==> config.mk <==
export PLATFORM = asap7
export DESIGN_NAME = dds_wave_oscillator_flat
export DESIGN_NICKNAME = d
export VERILOG_FILES = /design/src/rtl/dds_wave_oscillator_if.sv /design/src/rtl/dds_wave_oscillator.sv /design/src/flat_wrapper.sv
export SDC_FILE = /design/constraint.sdc
export NUM_CORES = 1
export LEC_CHECK = 0
export BUFFER_PORTS_ARGS = -buffer_cell BUFx2_ASAP7_75t_R
export CAP_MARGIN = 15
export CORE_MARGIN = 1
export CORE_UTILIZATION = 50
export CORNER = TC
export CTS_CLUSTER_SIZE = 24
export DETAILED_ROUTE_END_ITERATION = 6
export GPL_TIMING_DRIVEN = 0
export PLACE_DENSITY = 0.69
export SYNTH_ARGS = -nofsm -noshare
export SYNTH_HDL_FRONTEND = slang
export SYNTH_SLANG_ARGS = --single-unit
==> constraint.sdc <==
# times in ps, capacitances in fF
create_clock -name clk_i -period 1950 [get_ports clk_i]
set_input_delay 487.5 -clock clk_i [delete_from_list [all_inputs] [get_ports clk_i]]
set_output_delay 487.5 -clock clk_i [all_outputs]
set_load 1 [all_outputs]
==> src/rtl/dds_wave_oscillator_if.sv <==
`default_nettype none
// ============================================================================
//  Module   : dds_wave_oscillator_if
//  Purpose  : Control and sample-stream bundle for the DDS wave oscillator.
//             Groups the control inputs (frequency, waveform, duty), the
//             downstream ready, and the output sample/valid/overrun signals.
//  Modports : master - control front end / sample consumer side
//             slave  - oscillator side
//  Signals  : freq_ctrl_i  [15:0]       requested frequency in Hz (0 = hold)
//             wave_sel_i   [1:0]        0=sine 1=square 2=triangle 3=saw
//             duty_i       [7:0]        square high-time threshold
//             ready_i                   downstream accepts a sample
//             data_o       [width_p-1:0] signed sample
//             valid_o                   data_o holds an unconsumed sample
//             overrun_o                 one-cycle pulse on a dropped sample
//  Revision : 1.0 - initial release
// ============================================================================
interface dds_wave_oscillator_if #(
  parameter int width_p = 12
);
  logic        [15:0]        freq_ctrl_i;
  logic        [1:0]         wave_sel_i;
  logic        [7:0]         duty_i;
  logic                      ready_i;
  logic signed [width_p-1:0] data_o;
  logic                      valid_o;
  logic                      overrun_o;

  modport master (
    output freq_ctrl_i,
    output wave_sel_i,
    output duty_i,
    output ready_i,
    input  data_o,
    input  valid_o,
    input  overrun_o
  );

  modport slave (
    input  freq_ctrl_i,
    input  wave_sel_i,
    input  duty_i,
    input  ready_i,
    output data_o,
    output valid_o,
    output overrun_o
  );
endinterface
`default_nettype wire

==> src/rtl/dds_wave_oscillator.sv <==
`default_nettype none
// ============================================================================
//  Module   : dds_wave_oscillator
//  Purpose  : Single-channel direct-digital-synthesis oscillator. A phase
//             accumulator advances once per audio sample tick; each tick
//             produces one sine / square / triangle / sawtooth sample that is
//             offered downstream through a one-entry ready/valid register.
//             Samples that cannot be accepted are dropped and flagged.
//  Ports    : clk_i    - clock
//             reset_i  - asynchronous active-high reset
//             bus      - dds_wave_oscillator_if.slave (controls + sample out)
//  Revision : 1.0 - initial release
// ============================================================================
module dds_wave_oscillator #(
  parameter int width_p          = 12,
  parameter int clk_freq_p       = 12_000_000,
  parameter int sample_rate_p    = 48_000,
  parameter int phase_width_p    = 24,
  parameter int lut_addr_width_p = 8
) (
  input  wire logic             clk_i,
  input  wire logic             reset_i,
  dds_wave_oscillator_if.slave  bus
);

  // --------------------------------------------------------------------------
  // Derived constants
  // --------------------------------------------------------------------------
  localparam int c_div   = clk_freq_p / sample_rate_p;
  localparam int c_cnt_w = (c_div > 1) ? $clog2(c_div) : 1;

  // Phase increment per Hz, pre-scaled by 2**8 so the final >>8 keeps
  // fractional precision of the per-Hz step.
  localparam logic [63:0] c_scale =
    (64'd1 << (phase_width_p + 8)) / 64'(sample_rate_p);

  // Nyquist clamp for the requested frequency.
  localparam logic [16:0] c_f_max = 17'(sample_rate_p / 2);

  localparam int c_max   = 2 ** (width_p - 1) - 1;
  localparam int c_q_w   = lut_addr_width_p - 2;
  localparam int c_n     = 2 ** c_q_w;

  localparam logic signed [width_p-1:0] c_smax = width_p'(c_max);
  localparam logic signed [width_p-1:0] c_smin = {1'b1, {(width_p-1){1'b0}}};

  // Triangle arithmetic runs two bits wider so the fold never wraps.
  localparam logic signed [width_p+1:0] c_tri_half = (width_p+2)'(2 ** (width_p - 1));
  localparam logic signed [width_p+1:0] c_tri_max  = (width_p+2)'(c_max);
  localparam logic signed [width_p+1:0] c_tri_min  = -c_tri_half;

  // --------------------------------------------------------------------------
  // Quarter-wave ROM contents: entry k = round(MAX * sin(pi/2 * (k+0.5)/N)).
  // Evaluated at elaboration with a Q30 fixed-point Taylor series so no real
  // arithmetic reaches synthesis. Seven correction terms give an error far
  // below one output LSB over [0, pi/2].
  // --------------------------------------------------------------------------
  function automatic logic signed [width_p-1:0] sine_entry(input int k);
    longint x;
    longint x2;
    longint term;
    longint acc;
    longint v;
    // 3373259426 = round(pi * 2**30)
    x    = (64'sd3373259426 * longint'(2 * k + 1)) / longint'(4 * c_n);
    x2   = (x * x) >>> 30;
    term = x;
    acc  = x;
    for (int i = 1; i <= 7; i++) begin
      term = -(((term * x2) >>> 30) / longint'((2 * i) * (2 * i + 1)));
      acc  = acc + term;
    end
    v = (longint'(c_max) * acc + (64'sd1 <<< 29)) >>> 30;
    return width_p'(v);
  endfunction

  logic signed [width_p-1:0] w_rom [c_n];

  for (genvar k = 0; k < c_n; k++) begin : g_rom
    localparam logic signed [width_p-1:0] c_entry = sine_entry(k);
    assign w_rom[k] = c_entry;
  end

  // --------------------------------------------------------------------------
  // State
  // --------------------------------------------------------------------------
  logic        [c_cnt_w-1:0]       r_tick_cnt;
  logic        [phase_width_p-1:0] r_phase;
  logic        [15:0]              r_freq;
  logic        [1:0]               r_sel;
  logic        [7:0]               r_duty;
  logic signed [width_p-1:0]       r_data;
  logic                            r_valid;
  logic                            r_overrun;

  // --------------------------------------------------------------------------
  // Combinational
  // --------------------------------------------------------------------------
  logic                            w_tick;
  logic                            w_transfer;
  logic        [15:0]              w_freq;
  logic        [1:0]               w_sel;
  logic        [7:0]               w_duty;
  logic        [15:0]              w_freq_clamped;
  logic        [phase_width_p-1:0] w_inc;

  logic        [lut_addr_width_p-1:0] w_lut_addr;
  logic        [1:0]                  w_quad;
  logic        [c_q_w-1:0]            w_rom_idx;
  logic signed [width_p-1:0]          w_rom_val;
  logic        [width_p-1:0]          w_top;
  logic        [7:0]                  w_duty_phase;

  logic signed [width_p-1:0] w_sine;
  logic signed [width_p-1:0] w_square;
  logic signed [width_p-1:0] w_saw;
  logic signed [width_p-1:0] w_tri;
  logic signed [width_p+1:0] w_tri_dist;
  logic signed [width_p+1:0] w_tri_abs;
  logic signed [width_p+1:0] w_tri_full;
  logic signed [width_p-1:0] w_sample;

  assign w_tick     = (r_tick_cnt == c_cnt_w'(c_div - 1));
  assign w_transfer = r_valid & bus.ready_i;

  // Controls are only consumed on a tick. On that cycle the live inputs are
  // used directly, so the sample produced on the tick already reflects a new
  // waveform/duty; between ticks the latched copies are presented instead.
  assign w_freq = w_tick ? bus.freq_ctrl_i : r_freq;
  assign w_sel  = w_tick ? bus.wave_sel_i  : r_sel;
  assign w_duty = w_tick ? bus.duty_i      : r_duty;

  assign w_freq_clamped = ({1'b0, w_freq} > c_f_max) ? c_f_max[15:0] : w_freq;

  // Full 64-bit product: 16-bit frequency times the scale cannot overflow.
  assign w_inc = phase_width_p'((64'(w_freq_clamped) * c_scale) >> 8);

  // Sine: the top two LUT-address bits pick the quadrant. Odd quadrants read
  // the ROM backwards (N-1-k == ~k), the second half-wave negates.
  assign w_lut_addr = r_phase[phase_width_p-1 -: lut_addr_width_p];
  assign w_quad     = w_lut_addr[lut_addr_width_p-1 -: 2];
  assign w_rom_idx  = w_quad[0] ? ~w_lut_addr[c_q_w-1:0] : w_lut_addr[c_q_w-1:0];
  assign w_rom_val  = w_rom[w_rom_idx];
  assign w_sine     = w_quad[1] ? -w_rom_val : w_rom_val;

  // Square: high while the top phase byte is below the duty threshold.
  assign w_duty_phase = r_phase[phase_width_p-1 -: 8];
  assign w_square     = (w_duty_phase < w_duty) ? c_smax : c_smin;

  // Sawtooth: top phase bits offset by half scale, i.e. MSB inverted.
  assign w_top = r_phase[phase_width_p-1 -: width_p];
  assign w_saw = {~w_top[width_p-1], w_top[width_p-2:0]};

  // Triangle: MAX - 2*|top - half|. This peaks at half phase and reaches
  // MIN-1 at phase 0, which the saturation pulls back to MIN.
  always_comb begin
    w_tri_dist = $signed({2'b00, w_top}) - c_tri_half;
    w_tri_abs  = w_tri_dist[width_p+1] ? -w_tri_dist : w_tri_dist;
    w_tri_full = c_tri_max - (w_tri_abs <<< 1);
    w_tri      = (w_tri_full < c_tri_min) ? c_smin : w_tri_full[width_p-1:0];
  end

  always_comb begin
    w_sample = w_saw;
    case (w_sel)
      2'd0:    w_sample = w_sine;
      2'd1:    w_sample = w_square;
      2'd2:    w_sample = w_tri;
      default: w_sample = w_saw;
    endcase
  end

  // --------------------------------------------------------------------------
  // Tick divider, phase accumulator and control latch
  // --------------------------------------------------------------------------
  always_ff @(posedge clk_i or posedge reset_i) begin
    if (reset_i) begin
      r_tick_cnt <= '0;
      r_phase    <= '0;
      r_freq     <= '0;
      r_sel      <= '0;
      r_duty     <= '0;
    end else begin
      if (w_tick) begin
        r_tick_cnt <= '0;
        // Sample above was taken from the pre-update phase; wrap is silent.
        r_phase    <= r_phase + w_inc;
        r_freq     <= bus.freq_ctrl_i;
        r_sel      <= bus.wave_sel_i;
        r_duty     <= bus.duty_i;
      end else begin
        r_tick_cnt <= r_tick_cnt + c_cnt_w'(1);
      end
    end
  end

  // --------------------------------------------------------------------------
  // One-entry output register. A tick loads a new sample whenever the slot
  // is empty or is being drained this cycle (no bubble on back-to-back);
  // otherwise the held sample stays stable and the new one is dropped.
  // --------------------------------------------------------------------------
  always_ff @(posedge clk_i or posedge reset_i) begin
    if (reset_i) begin
      r_data    <= '0;
      r_valid   <= 1'b0;
      r_overrun <= 1'b0;
    end else begin
      r_overrun <= 1'b0;
      if (w_tick) begin
        if (!r_valid || bus.ready_i) begin
          r_data  <= w_sample;
          r_valid <= 1'b1;
        end else begin
          r_overrun <= 1'b1;
        end
      end else if (w_transfer) begin
        r_valid <= 1'b0;
      end
    end
  end

  assign bus.data_o    = r_data;
  assign bus.valid_o   = r_valid;
  assign bus.overrun_o = r_overrun;

endmodule
`default_nettype wire

==> src/flat_wrapper.sv <==
// flat-port wrapper written by rule: the top's interface ports become plain ports
module dds_wave_oscillator_flat 
#(
  parameter int width_p          = 12,
  parameter int clk_freq_p       = 12_000_000,
  parameter int sample_rate_p    = 48_000,
  parameter int phase_width_p    = 24,
  parameter int lut_addr_width_p = 8
)
  (clk_i, reset_i, bus_freq_ctrl_i, bus_wave_sel_i, bus_duty_i, bus_ready_i, bus_data_o, bus_valid_o, bus_overrun_o);
  dds_wave_oscillator_if #(.width_p(width_p)) bus_i ();
  input  wire logic clk_i;
  input  wire logic reset_i;
  input wire logic [$bits(bus_i.freq_ctrl_i)-1:0] bus_freq_ctrl_i;
  input wire logic [$bits(bus_i.wave_sel_i)-1:0] bus_wave_sel_i;
  input wire logic [$bits(bus_i.duty_i)-1:0] bus_duty_i;
  input wire logic [$bits(bus_i.ready_i)-1:0] bus_ready_i;
  output wire logic [$bits(bus_i.data_o)-1:0] bus_data_o;
  output wire logic [$bits(bus_i.valid_o)-1:0] bus_valid_o;
  output wire logic [$bits(bus_i.overrun_o)-1:0] bus_overrun_o;
  assign bus_i.freq_ctrl_i = bus_freq_ctrl_i;
  assign bus_i.wave_sel_i = bus_wave_sel_i;
  assign bus_i.duty_i = bus_duty_i;
  assign bus_i.ready_i = bus_ready_i;
  assign bus_data_o = bus_i.data_o;
  assign bus_valid_o = bus_i.valid_o;
  assign bus_overrun_o = bus_i.overrun_o;
  dds_wave_oscillator #(.width_p(width_p), .clk_freq_p(clk_freq_p), .sample_rate_p(sample_rate_p), .phase_width_p(phase_width_p), .lut_addr_width_p(lut_addr_width_p)) u_core (.clk_i(clk_i), .reset_i(reset_i), .bus(bus_i));
endmodule
==> asap7_excerpts/config.mk <==
# From asap7/config.mk (excerpt)
# A value set with ?= is a default, which the design's own settings replace.
export DONT_USE_CELLS          = *x1p*_ASAP7* *xp*_ASAP7*
export DONT_USE_CELLS          += SDF* ICG*
export IO_PLACER_H             ?= M4
export IO_PLACER_V             ?= M5
export MIN_ROUTING_LAYER       ?= M2
export MIN_CLK_ROUTING_LAYER   ?= M4
export MAX_ROUTING_LAYER       ?= M7
==> asap7_excerpts/tech.lef <==
# From asap7/lef/asap7_tech_1x_201209.lef (excerpt)
LAYER M1
  TYPE ROUTING ;
  DIRECTION VERTICAL ;
  PITCH 0.036 ;
  WIDTH 0.018 ;
END M1
LAYER M2
  TYPE ROUTING ;
  DIRECTION HORIZONTAL ;
  WIDTH 0.018 ;
  PITCH 0.045 0.036 ;
END M2
LAYER M3
  TYPE ROUTING ;
  DIRECTION VERTICAL ;
  PITCH 0.036 ;
  WIDTH 0.018 ;
END M3
LAYER M4
  TYPE ROUTING ;
  DIRECTION HORIZONTAL ;
  PITCH 0.048 ;
  WIDTH 0.024 ;
END M4
LAYER M5
  TYPE ROUTING ;
  DIRECTION VERTICAL ;
  PITCH 0.048 ;
  WIDTH 0.024 ;
END M5
LAYER M6
  TYPE ROUTING ;
  DIRECTION HORIZONTAL ;
  PITCH 0.064 ;
  WIDTH 0.032 ;
END M6
LAYER M7
  TYPE ROUTING ;
  DIRECTION VERTICAL ;
  PITCH 0.064 ;
  WIDTH 0.032 ;
  TYPE ROUTING ;
  DIRECTION VERTICAL ;
END M7
# From asap7/lef/asap7sc7p5t_28_R_1x_220121a.lef (excerpt)
SITE asap7sc7p5t
  CLASS CORE ;
  SIZE 0.054 BY 0.270 ;
END asap7sc7p5t
==> asap7_excerpts/setRC.tcl <==
# From asap7/setRC.tcl (excerpt)
# kohm/um and fF/um, for estimates until the routed wires are extracted.
set_layer_rc -layer M2 -resistance 4.62311E-02 -capacitance 1.84542E-01
set_layer_rc -layer M3 -resistance 3.63251E-02 -capacitance 1.53955E-01
set_layer_rc -layer M4 -resistance 2.03083E-02 -capacitance 1.89434E-01
set_layer_rc -layer M5 -resistance 1.93005E-02 -capacitance 1.71593E-01
set_layer_rc -layer M6 -resistance 1.18619E-02 -capacitance 1.76146E-01
set_layer_rc -layer M7 -resistance 1.25311E-02 -capacitance 1.47030E-01
set_wire_rc -signal -resistance 3.23151E-02 -capacitance 1.73323E-01
set_wire_rc -clock -resistance 5.13971E-02 -capacitance 1.44549E-01
==> asap7_excerpts/cells.lib <==
/* Excerpt of the cell library that the flow read, with its values unchanged. Cells: for some kinds
   of gate, the type with the most instances after synthesis (run 1). Some cells of the worst setup
   path after synthesis (run 1) are included. Delay tables are given for some arcs of that path, cut
   to the rows and columns near its slews and loads. Of an arc's conditions, only those that set its
   delay on the path are kept. Further tables are examples, with their first few index points only.
   All files have the units and conditions of the first. Other cells, attributes and tables are
   omitted. */
/* asap7/lib/NLDM/asap7sc7p5t_AO_RVT_TT_nldm_211120.lib.gz */
library (asap7sc7p5t_AO_RVT_TT_nldm_211120) {
  delay_model : table_lookup;
  capacitive_load_unit (1,ff);
  leakage_power_unit : "1pW";
  time_unit : "1ps";
  voltage_unit : "1V";
  nom_temperature : 25;
  nom_voltage : 0.7;
  operating_conditions (PVT_0P7V_25C) {
    process : 1;
    temperature : 25;
    voltage : 0.7;
  }
  lu_table_template (delay_template_7x7_x1) {
    variable_1 : input_net_transition;
    variable_2 : total_output_net_capacitance;
  }
  power_lut_template (power_template_7x7_x1) {
    variable_1 : input_transition_time;
    variable_2 : total_output_net_capacitance;
  }
  cell (AO21x1_ASAP7_75t_R) {
    area : 0.08748;
    leakage_power () {
      value : 121.333;
    }
    pin (Y) {
      direction : output;
      function : "(A1 * A2) + (B)";
      max_capacitance : 46.08;
      timing () {
        related_pin : "A1";
        timing_sense : positive_unate;
        timing_type : combinational;
        cell_fall (delay_template_7x7_x1) {
          index_1 ("10, 20");
          index_2 ("0.72, 1.44, 2.88");
          values ( \
            "21.1685, 24.2102, 29.479", \
            "24.4273, 27.4572, 32.7291" \
          );
        }
      }
      internal_power () {
        related_pin : "B";
        when : "(!A1 * !A2)";
        rise_power (power_template_7x7_x1) {
          index_1 ("5, 10");
          index_2 ("0.72, 1.44");
          values ( \
            "0.101072, 0.105126", \
            "0.096912, 0.100737" \
          );
        }
      }
    }
    pin (A1) {
      direction : input;
      capacitance : 0.556025;
    }
    pin (A2) {
      direction : input;
      capacitance : 0.57002;
    }
    pin (B) {
      direction : input;
      capacitance : 0.570737;
    }
  }
}
/* asap7/lib/NLDM/asap7sc7p5t_INVBUF_RVT_TT_nldm_220122.lib.gz */
library (asap7sc7p5t_INVBUF_RVT_TT_nldm_211120) {
  lu_table_template (delay_template_7x7_x1) {
    variable_1 : input_net_transition;
    variable_2 : total_output_net_capacitance;
  }
  cell (BUFx2_ASAP7_75t_R) {
    area : 0.0729;
    leakage_power () {
      value : 136.426;
    }
    pin (Y) {
      direction : output;
      function : "A";
      max_capacitance : 92.16;
      timing () {
        related_pin : "A";
        timing_sense : positive_unate;
        timing_type : combinational;
        cell_rise (delay_template_7x7_x1) {
          index_1 ("20, 40, 80");
          index_2 ("2.88, 5.76, 11.52, 23.04");
          values ( \
            "25.515, 31.5351, 43.0399, 65.9169", \
            "31.04, 37.1229, 48.6769, 71.4952", \
            "38.488, 44.615, 56.2311, 79.1033" \
          );
        }
      }
    }
    pin (A) {
      direction : input;
      capacitance : 0.534279;
    }
  }
  cell (INVx1_ASAP7_75t_R) {
    area : 0.04374;
    leakage_power () {
      value : 51.1588;
    }
    pin (Y) {
      direction : output;
      function : "!A";
      max_capacitance : 46.08;
    }
    pin (A) {
      direction : input;
      capacitance : 0.619928;
    }
  }
}
/* asap7/lib/NLDM/asap7sc7p5t_OA_RVT_TT_nldm_211120.lib.gz */
library (asap7sc7p5t_OA_RVT_TT_nldm_211120) {
  lu_table_template (delay_template_7x7_x1) {
    variable_1 : input_net_transition;
    variable_2 : total_output_net_capacitance;
  }
  cell (OAI21x1_ASAP7_75t_R) {
    area : 0.11664;
    pin (Y) {
      direction : output;
      function : "(!A1 * !A2) + (!B)";
      max_capacitance : 46.08;
      timing () {
        related_pin : "B";
        timing_sense : negative_unate;
        timing_type : combinational;
        when : "(!A1 * A2)";
        cell_rise (delay_template_7x7_x1) {
          index_1 ("5, 10, 20");
          index_2 ("0.72, 1.44");
          values ( \
            "5.88369, 7.38164", \
            "7.60253, 9.22537", \
            "10.0604, 12.2765" \
          );
        }
      }
    }
    pin (A1) {
      direction : input;
      capacitance : 1.1124;
    }
    pin (A2) {
      direction : input;
      capacitance : 0.952497;
    }
    pin (B) {
      direction : input;
      capacitance : 1.25069;
    }
  }
}
/* asap7/lib/NLDM/asap7sc7p5t_SIMPLE_RVT_TT_nldm_211120.lib.gz */
library (asap7sc7p5t_SIMPLE_RVT_TT_nldm_211120) {
  lu_table_template (delay_template_7x7_x1) {
    variable_1 : input_net_transition;
    variable_2 : total_output_net_capacitance;
  }
  power_lut_template (power_template_7x7_x1) {
    variable_1 : input_transition_time;
    variable_2 : total_output_net_capacitance;
  }
  cell (AND3x1_ASAP7_75t_R) {
    area : 0.08748;
    leakage_power () {
      value : 100.76;
    }
    pin (Y) {
      direction : output;
      function : "(A * B * C)";
      max_capacitance : 46.08;
    }
    pin (A) {
      direction : input;
      capacitance : 0.589755;
    }
    pin (B) {
      direction : input;
      capacitance : 0.553015;
    }
    pin (C) {
      direction : input;
      capacitance : 0.55229;
    }
  }
  cell (FAx1_ASAP7_75t_R) {
    area : 0.20412;
    pin (CON) {
      direction : output;
      function : "(!A * !B) + (!A * !CI) + (!B * !CI)";
      max_capacitance : 46.08;
      timing () {
        related_pin : "CI";
        timing_sense : negative_unate;
        timing_type : combinational;
        when : "(!A * B)";
        cell_rise (delay_template_7x7_x1) {
          index_1 ("10, 20, 40");
          index_2 ("0.72, 1.44");
          values ( \
            "20.0723, 25.8776", \
            "23.0903, 28.9828", \
            "29.4827, 35.5839" \
          );
        }
      }
    }
    pin (SN) {
      direction : output;
      function : "(A * B * !CI) + (A * !B * CI) + (!A * B * CI) + (!A * !B * !CI)";
      max_capacitance : 46.08;
    }
    pin (A) {
      direction : input;
      capacitance : 1.82696;
    }
    pin (B) {
      direction : input;
      capacitance : 1.99671;
    }
    pin (CI) {
      direction : input;
      capacitance : 1.49446;
    }
  }
  cell (NOR2x1_ASAP7_75t_R) {
    area : 0.08748;
    pin (Y) {
      direction : output;
      function : "(!A * !B)";
      max_capacitance : 46.08;
      timing () {
        related_pin : "A";
        timing_sense : negative_unate;
        timing_type : combinational;
        cell_rise (delay_template_7x7_x1) {
          index_1 ("20, 40");
          index_2 ("1.44, 2.88, 5.76");
          values ( \
            "16.6966, 22.4117, 33.688", \
            "20.6124, 27.3509, 39.1046" \
          );
        }
      }
    }
    pin (A) {
      direction : input;
      capacitance : 1.00136;
    }
    pin (B) {
      direction : input;
      capacitance : 1.01718;
    }
  }
  cell (OR3x1_ASAP7_75t_R) {
    area : 0.08748;
    pin (Y) {
      direction : output;
      function : "(A) + (B) + (C)";
      max_capacitance : 46.08;
      timing () {
        related_pin : "A";
        timing_sense : positive_unate;
        timing_type : combinational;
        cell_fall (delay_template_7x7_x1) {
          index_1 ("10, 20");
          index_2 ("1.44, 2.88, 5.76");
          values ( \
            "30.3813, 36.3023, 46.604", \
            "33.2429, 39.1567, 49.4658" \
          );
        }
      }
    }
    pin (A) {
      direction : input;
      capacitance : 0.591509;
    }
    pin (B) {
      direction : input;
      capacitance : 0.553062;
    }
    pin (C) {
      direction : input;
      capacitance : 0.553348;
    }
  }
  cell (XNOR2x2_ASAP7_75t_R) {
    area : 0.16038;
    leakage_power () {
      value : 236.537;
    }
    pin (Y) {
      direction : output;
      function : "(A * B) + (!A * !B)";
      max_capacitance : 92.16;
      internal_power () {
        related_pin : "B";
        when : "!A";
        rise_power (power_template_7x7_x1) {
          index_1 ("5, 10, 20");
          index_2 ("1.44, 2.88");
          values ( \
            "0.489691, 0.497529", \
            "0.485732, 0.493245", \
            "0.479902, 0.487415" \
          );
        }
      }
    }
    pin (A) {
      direction : input;
      capacitance : 0.972655;
    }
    pin (B) {
      direction : input;
      capacitance : 0.940348;
    }
  }
}
### Cells and area after synthesis (run 1), for the excerpt's cell types

Cells by type:

| library cell | count | total area (um^2) |
|---|---|---|
| INVx1 | 196 | 8.573 |
| XNOR2x2 | 125 | 20.048 |
| AO21x1 | 117 | 10.235 |
| AND3x1 | 95 | 8.311 |
| BUFx2 | 91 | 6.634 |
| FAx1 | 81 | 16.534 |
| OR3x1 | 67 | 5.861 |
| NOR2x1 | 37 | 3.237 |
| OAI21x1 | 28 | 3.266 |
| other types (38) | 662 | 94.697 |
| all cells | 1499 | 177.395 |

### Cell delays on the worst setup path before layout (run 1)

OpenSTA, ideal clock, no wires.

| start of the path | value |
|---|---|
| path kind | input -> register |
| input arrival | 487.5 ps |

Arc by arc:

| library cell | pins | transitions | input slew (ps) | fanout | load capacitance (fF) | cell delay (ps) | output arrival (ps) |
|---|---|---|---|---|---|---|---|
| OR4x1 | D -> Y | fall -> fall | 0.0 | 1 | 0.57 | 34.8 | 522.3 |
| OR4x1 | D -> Y | fall -> fall | 12.9 | 1 | 1.25 | 41.2 | 563.5 |
| OAI21x1 | B -> Y | fall -> rise | 18.1 | 1 | 1.07 | 10.6 | 574.2 |
| AOI22x1 | A1 -> Y | rise -> fall | 20.3 | 2 | 1.65 | 14.1 | 588.3 |
| OAI22x1 | B2 -> Y | fall -> rise | 19.9 | 9 | 6.69 | 40.2 | 628.5 |
| BUFx2 | A -> Y | rise -> rise | 69.0 | 10 | 6.24 | 43.5 | 672.0 |
| NAND2x1 | A -> Y | rise -> fall | 32.2 | 4 | 3.10 | 20.7 | 692.7 |
| NOR2x1 | A -> Y | fall -> rise | 26.6 | 3 | 3.46 | 26.4 | 719.0 |
| AND2x2 | B -> Y | rise -> rise | 35.5 | 1 | 0.62 | 26.0 | 745.0 |
| INVx1 | A -> Y | rise -> fall | 9.1 | 1 | 1.83 | 11.1 | 756.1 |
| FAx1 | A -> SN | fall -> fall | 14.5 | 1 | 1.49 | 55.3 | 811.4 |
| FAx1 | CI -> CON | fall -> rise | 39.4 | 1 | 0.62 | 28.4 | 839.8 |
| (+17 left out) | -- | -- | -- | -- | -- | -- | -- |
| OR2x2 | B -> Y | rise -> rise | 21.1 | 3 | 2.66 | 26.1 | 1395.6 |
| NAND2x1 | A -> Y | rise -> fall | 16.8 | 4 | 2.23 | 14.8 | 1410.5 |
| OR3x1 | C -> Y | fall -> fall | 22.1 | 1 | 0.55 | 30.7 | 1441.2 |
| AO21x1 | A1 -> Y | fall -> fall | 10.8 | 1 | 0.40 | 20.1 | 1461.2 |
| OA211x2 | C -> Y | fall -> fall | 7.9 | 2 | 1.06 | 36.9 | 1498.1 |
| AO221x1 | A1 -> Y | fall -> fall | 14.3 | 2 | 1.04 | 32.5 | 1530.6 |
| OA211x2 | A1 -> Y | fall -> fall | 14.4 | 3 | 2.18 | 36.0 | 1566.5 |
| OR3x1 | A -> Y | fall -> fall | 18.1 | 2 | 1.47 | 32.8 | 1599.4 |
| NAND2x1 | A -> Y | fall -> rise | 17.0 | 1 | 0.94 | 15.6 | 1615.0 |
| XNOR2x2 | B -> Y | rise -> fall | 16.8 | 1 | 0.53 | 35.1 | 1650.1 |
| AND2x2 | B -> Y | fall -> fall | 8.9 | 1 | 0.84 | 19.0 | 1669.1 |
| XNOR2x2 | B -> Y | fall -> rise | 8.2 | 1 | 0.56 | 27.2 | 1696.3 |

| end of the path | value |
|---|---|
| data arrival time | 1696.3 ps |
| data required time | 1931.1 ps |
| slack | 234.9 ps |

==> results of run 1 <==
==> final cells by class <==
type	count	area [um^2]
Fill cell	1923	160
Multi-Input combinational cell	1132	134
Sequential cell	72	27.3
Inverter	197	8.65
Buffer	97	7.22
Tap cell	138	4.02
Timing Repair Buffer	44	3.70
Tie cell	72	3.15
Clock buffer	15	1.82
Clock inverter	1	0.0729
==> registers in the layout (all words and copies together) (netlist names) <==
register,count
u_core.r_tick_cnt,8
u_core.bus.data_o,12
u_core.r_phase,24
u_core.r_sel,2
u_core.r_freq,16
u_core.bus.overrun_o,1
u_core.bus.valid_o,1
u_core.r_duty,8
==> through the flow <==
stage	area, um^2	setup WS (ps)	total power, mW
6_report	190	194	0.0662
5_1_grt	190	143	0.0686
4_1_cts	190	189	0.0668
3_5_place_dp	188	116	0.0338
3_3_place_gp	188	125	0.0334
2_1_floorplan	181	235	0.0319
==> critical path, delay by kind of cell <==
family | cells | cell delay (ps)
XOR/XNOR | 4 | 158
AND/OR/NAND/NOR | 14 | 400
buffers and inverters | 6 | 133
adder cells (fa/ha/maj) | 7 | 343
AO/OA/AOI/OAI | 10 | 275
==> synthesized netlist by cell type, types with 6 or more instances <==
library cell	number
BUFx2	91
OA222x2	6
OA21x2	81
AND4x1	18
AOI22x1	8
DFFASRHQNx1	72
AND3x1	95
FAx1	81
AO21x1	117
NOR2x1	37
OA211x2	31
OR2x2	46
AND2x2	77
OR4x1	19
OR3x1	67
OAI21x1	28
AO32x1	17
INVx1	196
AOI21x1	32
AO221x1	11
NAND2x1	90
XNOR2x2	125
MAJx2	33
XOR2x2	68
==> cells in the final DEF, fill, tap and decap left out, types with 33 or more instances in the layout <==
| master | n |
|---|---|
| INVx1 | 195 |
| BUFx2 | 135 |
| XNOR2x2 | 125 |
| AO21x1 | 117 |
| AND3x1 | 95 |
| NAND2x1 | 90 |
| OA21x2 | 81 |
| FAx1 | 81 |
| AND2x2 | 77 |
| DFFASRHQNx1 | 72 |
| TIEHIx1 | 72 |
| XOR2x2 | 68 |
| OR3x1 | 67 |
| OR2x2 | 46 |
| NOR2x1 | 37 |
| MAJx2 | 33 |
==> worst max-delay path by stage <==
stage                         end  slack [ps]  depth (start not counted)
3_5_place_dp   u_core.r_phase[20]         116                         41
4_1_cts        u_core.r_phase[20]         189                         41
2_1_floorplan  u_core.r_phase[20]         235                         40
3_3_place_gp   u_core.r_phase[20]         125                         41
6_report       u_core.r_phase[20]         194                         41
5_1_grt        u_core.r_phase[20]         143                         41
==> logic make-up (layout without fill, tap and decap cells) <==
family                   after synthesis  in the layout  synth area share
buffers and inverters                294            354            0.0893
adder cells (fa/ha/maj)              114            114             0.118
other                                  1             72          0.000247
AND/OR/NAND/NOR                      464            464             0.238
XOR/XNOR                             196            196             0.177
flip-flops                            72             72             0.154
AO/OA/AOI/OAI                        358            358             0.224
==> where the power goes <==
| part | internal (mW) | switching [mW] | leakage, nW |
|---|---|---|---|
| logic | 0.00134 | 0.00257 | 204 |
| registers | 0.0287 | 0.00000000000000000501 | 12.0 |
| clock network | 0.0171 | 0.0162 | 2.38 |
==> routing by layer <==
metal	track usage	wire, um	vias to the layer above
M7	0	0	-
M6	0	1	0
M5	0.0251	90	2
M4	0.0153	289	70
M3	0.237	2040	751
M2	0.232	1340	7416
M1	-	-	5024
==> metrics.txt, run 1 <==
Residual DRC=0; Nets=1735; H-tree levels=3; Peak Freq=569 MHz; dominant synthesized flop cell=DFFASRHQNx1; Post-synth ARST share=1.00; Port-buffer cells=42; TNS Setup=0 ps; Post-Synthesis Cells=1499; GP Congestion=0.617; synth unique cells=47; post-synthesis register bit count=72; CP max-delay cell=FAx1; Root Driver=BUFx4; Clock Sinks=72; r2r startpoint=u_core.r_tick_cnt[4]; RSZ-0062 raised after global routing=no; Yosys warning total=1; fin. max-slew vios=0; clk_skew=4.91 ps; vias=13300; Area Growth Syn to Fin=7.18%; worst hold path depth=1; Synth area leader=DFFASRHQNx1; share of post-route cells with drive strength above 1=0.396; Layout Cells excl Fill=1768; min-delay src=u_core.bus.data_o[3]; largest net degree at the start of global routing=30; DR iter-0 viols=321; Period minus WS final=1756 ps; most frequent CP cell=FAx1; global-route usage over all layers=0.106; # resized after CTS=0; Initial Util=0.507; syn avg cell area=0.118 um^2; Worst Tran Pin Value=137 ps; Lkg Pwr=218 nW; final core utilization=0.543; vias per std cell=7.50; R2R depth=45; Worst Path Arrival=1807 ps; Detailed Routing Iterations Pass 1=6; status=complete, no violations; end point of the worst hold path=u_core.bus.data_o[3]; DRT antenna net count=0; sequential element share of the synthesized area=0.154; R2R Path End=u_core.r_phase[20]; Post-CTS Setup Bufs=0; Die W=20.8 um; core box area=350 um^2; CTS Buf Count=9; # setup viols final=0; Hold Crit Class=reg -> reg; hold_buf cts=0; final hold viol count=0; crit path from=bus_freq_ctrl_i[1]; first-pass GRT wire length=5.95 mm; CTS Buffer Depth=2; number of max-cap violations=0; Die H=20.8 um; final WL=3.77 mm; DP HPWL=3.09 mm; pwr/cell area=348 mW/mm^2; global route overflow=0; DIE AREA=434 um^2; number of inserted diodes=0; CTS tree=done; mapped cell area=177 um^2; routed len/inst=2.13 um; CP Class=in -> reg; crit start category=primary input; # IOs=43; required time worst endpoint=2001 ps; placed cells=1752; Max FO, Critical Path=10; flop-to-flop setup slack=363 ps; Slew headroom=0.573; Worst-path clk slew=24 ps; Hold Worst Slack=56.9 ps; max incr delay on CP=105 ps; Worst-Skew Late Latency=69 ps; number of global-route vias before repair=12200; Tcrit/Tclk final=0.901; Synth area leaders=DFFASRHQNx1 (15%), XNOR2x2 (11%), FAx1 (9.3%), XOR2x2 (6.1%), AO21x1 (5.8%); Peak VDD IR=212 uV; Core Rows=69; CP Capture Type=flop; Synth top area share=0.154
No activity file was read; power rests on OpenSTA's default activity.
==> run 2, diff against run 1 <==
Settings changed: ABC_AREA set to 1.
==> run 2 against run 1 <==
Against the previous run:
- synthesized cell count increased by 1.5%
- power increased to 7.3 times the previous value
- sequential power increased by 7.0%
- critical path type unchanged
- count of clock-buffer cells in the layout decreased by 5
- clock skew increased by 1.3 ps
- cell area decreased by 3.3%
- area after synthesis decreased by 3.6%
- sequential share of layout area increased by 0.49 points
- sequential cell count unchanged
- combinational power increased to 100 times the previous value
- core utilization increased by 0.076 points
==> metrics.txt, run 2 <==
status=complete, no violations; flop-to-flop setup slack=625 ps; number of max-cap violations=0; register area=27.3 um^2; vias=12500; CTS Buf Count=9; Synth area leader=DFFASRHQNx1; # IOs=43; max incr delay on CP=69 ps; core box area=338 um^2; global-route usage over all layers=0.103; P_sw=251 uW; final hold viol count=0; Post-CTS Setup Bufs=0; # resized after CTS=0; R2R Path End=u_core.r_phase[19]; DRT antenna net count=0; RSZ-0062 raised after global routing=no; CTS Buffer Depth=2; vias per std cell=6.98; final core utilization=0.544; r2r startpoint=u_core.r_tick_cnt[6]; Initial Util=0.506; Post-synth ARST share=1.00; worst setup margin=343 ps; Residual DRC=0; min-delay src=u_core.bus.data_o[0]; CP Capture Type=flop; sw frac=0.518; Worst Tran Pin Value=172 ps; TNS Setup=0 ps; CTS tree=done; Synth area leaders=DFFASRHQNx1 (16%), FAx1 (9.7%), NOR2x1 (8.5%), XOR2x2 (8.4%), INVx1 (8.0%); Detailed Routing Iterations Pass 1=4; Hold Crit Class=reg -> reg; DP Worst Slack=269 ps; DP Area=182 um^2; routed len/inst=1.89 um; Period minus WS final=1607 ps; Port-buffer cells=42; Area Growth Syn to Fin=7.53%; DP HPWL=2.86 mm; share of post-route cells with drive strength above 1=0.245; clk_skew=6.24 ps; GP Congestion=0.609; Max FO, Critical Path=10; sequential element share of the synthesized area=0.160; Peak Freq=622 MHz; H-tree levels=3; Worst-Skew Late Latency=70 ps; mapped cell area=171 um^2; register share of total power=0.063; Die H=20.5 um; Hold Worst Slack=56.6 ps; Tcrit/Tclk final=0.824; syn avg cell area=0.112 um^2; global route overflow=0; Yosys warning total=1; most frequent cells in the layout=INVx1 (310), NOR2x1 (166), AO21x1 (129); Clock Sinks=72; Worst Path Arrival=1656 ps; Final Cell Area=184 um^2; Peak VDD IR=1460 uV; pwr/cell area=2630 mW/mm^2; # setup viols final=0; most frequent CP cell=INVx1; placed cells=1772; most common cell after layout, fill and taps aside=INVx1; most frequent cell after synthesis=INVx1; first-pass GRT wire length=5.60 mm; CP max-delay cell=FAx1; Core Rows=68; end point of the worst hold path=u_core.bus.data_o[0]; clock share of power=0.067; Post-Synthesis Cells=1521; Root Driver=BUFx4; dominant synthesized flop cell=DFFASRHQNx1; Synth top area share=0.160; R2R depth=42; hold_buf cts=0; fin. max-slew vios=0; worst hold path depth=1; synth unique cells=42; Lkg Pwr=147 nW; final WL=3.37 mm; crit start category=primary input; DIE AREA=420 um^2; total internal power=233 uW; largest net degree at the start of global routing=29; number of inserted diodes=0; Layout Cells excl Fill=1788; number of global-route vias before repair=11700; Biggest register=u_core.r_phase; part of the power in combinational logic=0.870; DR iter-0 viols=217; CP Class=in -> reg; area occupied by multi-input gates=126 um^2; post-synthesis register bit count=72; max FFs per register=24; Overall Power=483 uW; required time worst endpoint=1999 ps; Nets=1757; Fillers=1920; Die W=20.5 um; Worst-path clk slew=29 ps; Slew headroom=0.461; Post-synth top cells=INVx1 (311), NOR2x1 (166), AO21x1 (129)
## run 2: logic make-up after synthesis
group | Yosys count | share of synthesized area
simple gates | 515 | 0.290
compound gates | 363 | 0.228
buf+inv | 358 | 0.104
xor+xnor | 123 | 0.116
fa+ha+maj | 89 | 0.103
flops | 72 | 0.160
other cells | 1 | 0.000256
## run 2: area by class of cell
cell class | instances | area share
timing repair buffer | 44 | 0.0198
buffer | 43 | 0.0211
inverter | 315 | 0.0755
clock buffer | 10 | 0.00611
sequential | 72 | 0.148
multi-input combinational | 1090 | 0.685
tap | 136 | 0.0216
clock inverter | 6 | 0.00555
tie | 72 | 0.0171
## run 2: power by group through the flow
stage,registers (mW),clock network (mW),logic [mW]
global placement,0.0317,0,0.417
floorplan,0.0314,0,0.390
finish,0.0307,0.0323,0.420
detailed placement,0.0317,0,0.421
global route,0.0308,0.0343,0.443
CTS,0.0307,0.0330,0.422
## run 2: how the worst max path moves through the flow
| stage | start | endpoint | slack (ps) |
|---|---|---|---|
| 2_1_floorplan | bus_freq_ctrl_i[10] | u_core.r_phase[19] | 411 |
| 3_3_place_gp | bus_freq_ctrl_i[10] | u_core.r_phase[19] | 283 |
| 3_5_place_dp | bus_freq_ctrl_i[10] | u_core.r_phase[22] | 269 |
| 4_1_cts | bus_freq_ctrl_i[10] | u_core.r_phase[23] | 347 |
| 5_1_grt | bus_freq_ctrl_i[10] | u_core.r_phase[19] | 281 |
| 6_report | bus_freq_ctrl_i[10] | u_core.r_phase[19] | 343 |
## run 2: worst max-delay path, delay by kind of cell
| kind | cells | cell delay (ps) |
|---|---|---|
| simple gates | 13 | 316 |
| buf+inv | 13 | 272 |
| fa+ha+maj | 5 | 263 |
| compound gates | 10 | 250 |
| xor+xnor | 2 | 55 |
## run 2: routing by layer
metal | track usage | routed length, um | vias to the layer above
M7 | 0 | 0 | -
M6 | 0 | 0 | 0
M5 | 0.0162 | 51 | 2
M4 | 0.0262 | 333 | 51
M3 | 0.208 | 1670 | 639
M2 | 0.250 | 1320 | 6998
M1 | - | - | 4789
==> run 3, diff against run 2 <==
Clock period 1950 ps to 1555 ps, I/O delays scaled along.
==> run 3 against run 2 <==
Against the previous run:
- via count increased by 0.24%
- worst hold slack about the same
- die area unchanged
- register-to-register slack got worse by 390 ps
- sequential power increased by 25%
- critical path depth unchanged
- largest power group unchanged
==> metrics.txt, run 3 (synthesized netlist as in run 2, its figures left out) <==
CP Capture Type=flop; H-tree levels=3; DP HPWL=2.86 mm; Period minus WS final=1496 ps; Biggest register=u_core.r_phase; vias=12500; Peak Freq=669 MHz; Area Growth Syn to Fin=7.58%; vias per std cell=7.00; GP Congestion=0.609; Die W=20.5 um; CTS Buf Count=9; Overall Power=606 uW; pwr/cell area=3300 mW/mm^2; max FFs per register=24; crit start category=primary input; Max FO, Critical Path=10; # setup viols final=0; DRT antenna net count=0; TNS Setup=0 ps; CP max-delay cell=FAx1; required time worst endpoint=1604 ps; final WL=3.38 mm; first-pass GRT wire length=5.60 mm; CTS tree=done; DIE AREA=420 um^2; Detailed Routing Iterations Pass 1=4; CTS Buffer Depth=2; M2 Wirelength=1.31 mm; DP Area=182 um^2; Initial Util=0.506; number of inserted diodes=0; max incr delay on CP=71 ps; number of max-cap violations=0; Worst-path clk slew=29 ps; fin. max-slew vios=0; Worst Tran Pin Value=172 ps; Die H=20.5 um; DR WL M4=339 um; Layout Cells excl Fill=1788; share of post-route cells with drive strength above 1=0.245; DR iter-0 viols=239; # IOs=43; Post-CTS Setup Bufs=0; most frequent CP cell=INVx1; Lkg Pwr=147 nW; most common cell after layout, fill and taps aside=INVx1; Peak VDD IR=1840 uV; largest net degree at the start of global routing=29; DP Worst Slack=-27.4 ps; global-route usage over all layers=0.103; Residual DRC=0; Root Driver=BUFx4; number of global-route vias before repair=11700; hold_buf cts=0; Worst-Skew Late Latency=70 ps; Final Cell Area=184 um^2; Hold Crit Class=reg -> reg; status=complete, no violations; CP Class=in -> reg; global route overflow=0; Port-buffer cells=42; Worst Path Arrival=1545 ps; core box area=338 um^2; # resized after CTS=0; most frequent cells in the layout=INVx1 (310), NOR2x1 (165), AO21x1 (129); clk_skew=6.03 ps; Fillers=1924; worst setup margin=59.1 ps; Nets=1757; Slew headroom=0.461; M3 WL=1.67 mm; final hold viol count=0; final core utilization=0.544; placed cells=1772; Clock Sinks=72; Tcrit/Tclk final=0.962; Hold Worst Slack=56.6 ps; Core Rows=68; routed len/inst=1.89 um; flop-to-flop setup slack=239 ps
[run 3: changes by cell type in the layout (fill, tap and decap cells not counted)]
cell,previous run,this run
BUFx3,3,2
BUFx4f,0,1
NOR2x1,166,165
NOR2x2,15,16
[run 3: final cells by class]
type,instances,area (um^2),area share
sequential,72,27.3,0.148
clock buffer,10,1.12,0.00610
inverter,315,13.9,0.0755
buffer,43,3.91,0.0212
tap,136,3.97,0.0216
clock inverter,6,1.02,0.00555
multi-input combinational,1090,126,0.685
timing repair buffer,44,3.65,0.0198
tie,72,3.15,0.0171
[run 3: per-layer routing]
metal / vias to the layer above / share of wire / global-route usage
M4: 52 / 0.10 / 0.0262
M1: 4789 / - / -
M5: 0 / 0.015 / 0.0162
M2: 7005 / 0.39 / 0.250
M3: 663 / 0.50 / 0.208
M6: 0 / 0 / 0
M7: - / 0 / 0
[run 3: worst max-delay path, delay by kind of cell]
| family | cells | cell delay, ps |
|---|---|---|
| buffers and inverters | 13 | 264 |
| adders and majority gates | 5 | 268 |
| xor gates and xnor gates | 2 | 55 |
| and+or+nand+nor | 13 | 305 |
| AOI/OAI and AO/OA | 10 | 251 |
[run 3: final timing paths]
check	startpoint	end	cells past startpoint
max	bus_freq_ctrl_i[10]	u_core.r_phase[19]	43
min	u_core.bus.data_o[0]	u_core.bus.data_o[0]	1
max reg2reg	u_core.r_tick_cnt[1]	u_core.r_phase[19]	43
min reg2reg	u_core.bus.data_o[0]	u_core.bus.data_o[0]	1
max in group asynchronous	reset_i	u_core.r_phase[4]	4
min in group asynchronous	reset_i	u_core.r_tick_cnt[7]	2
[run 3: where the power goes]
part,internal [mW],switching (mW)
Clock,0.0155,0.0250
Combinational,0.239,0.288
Sequential,0.0371,0.00140
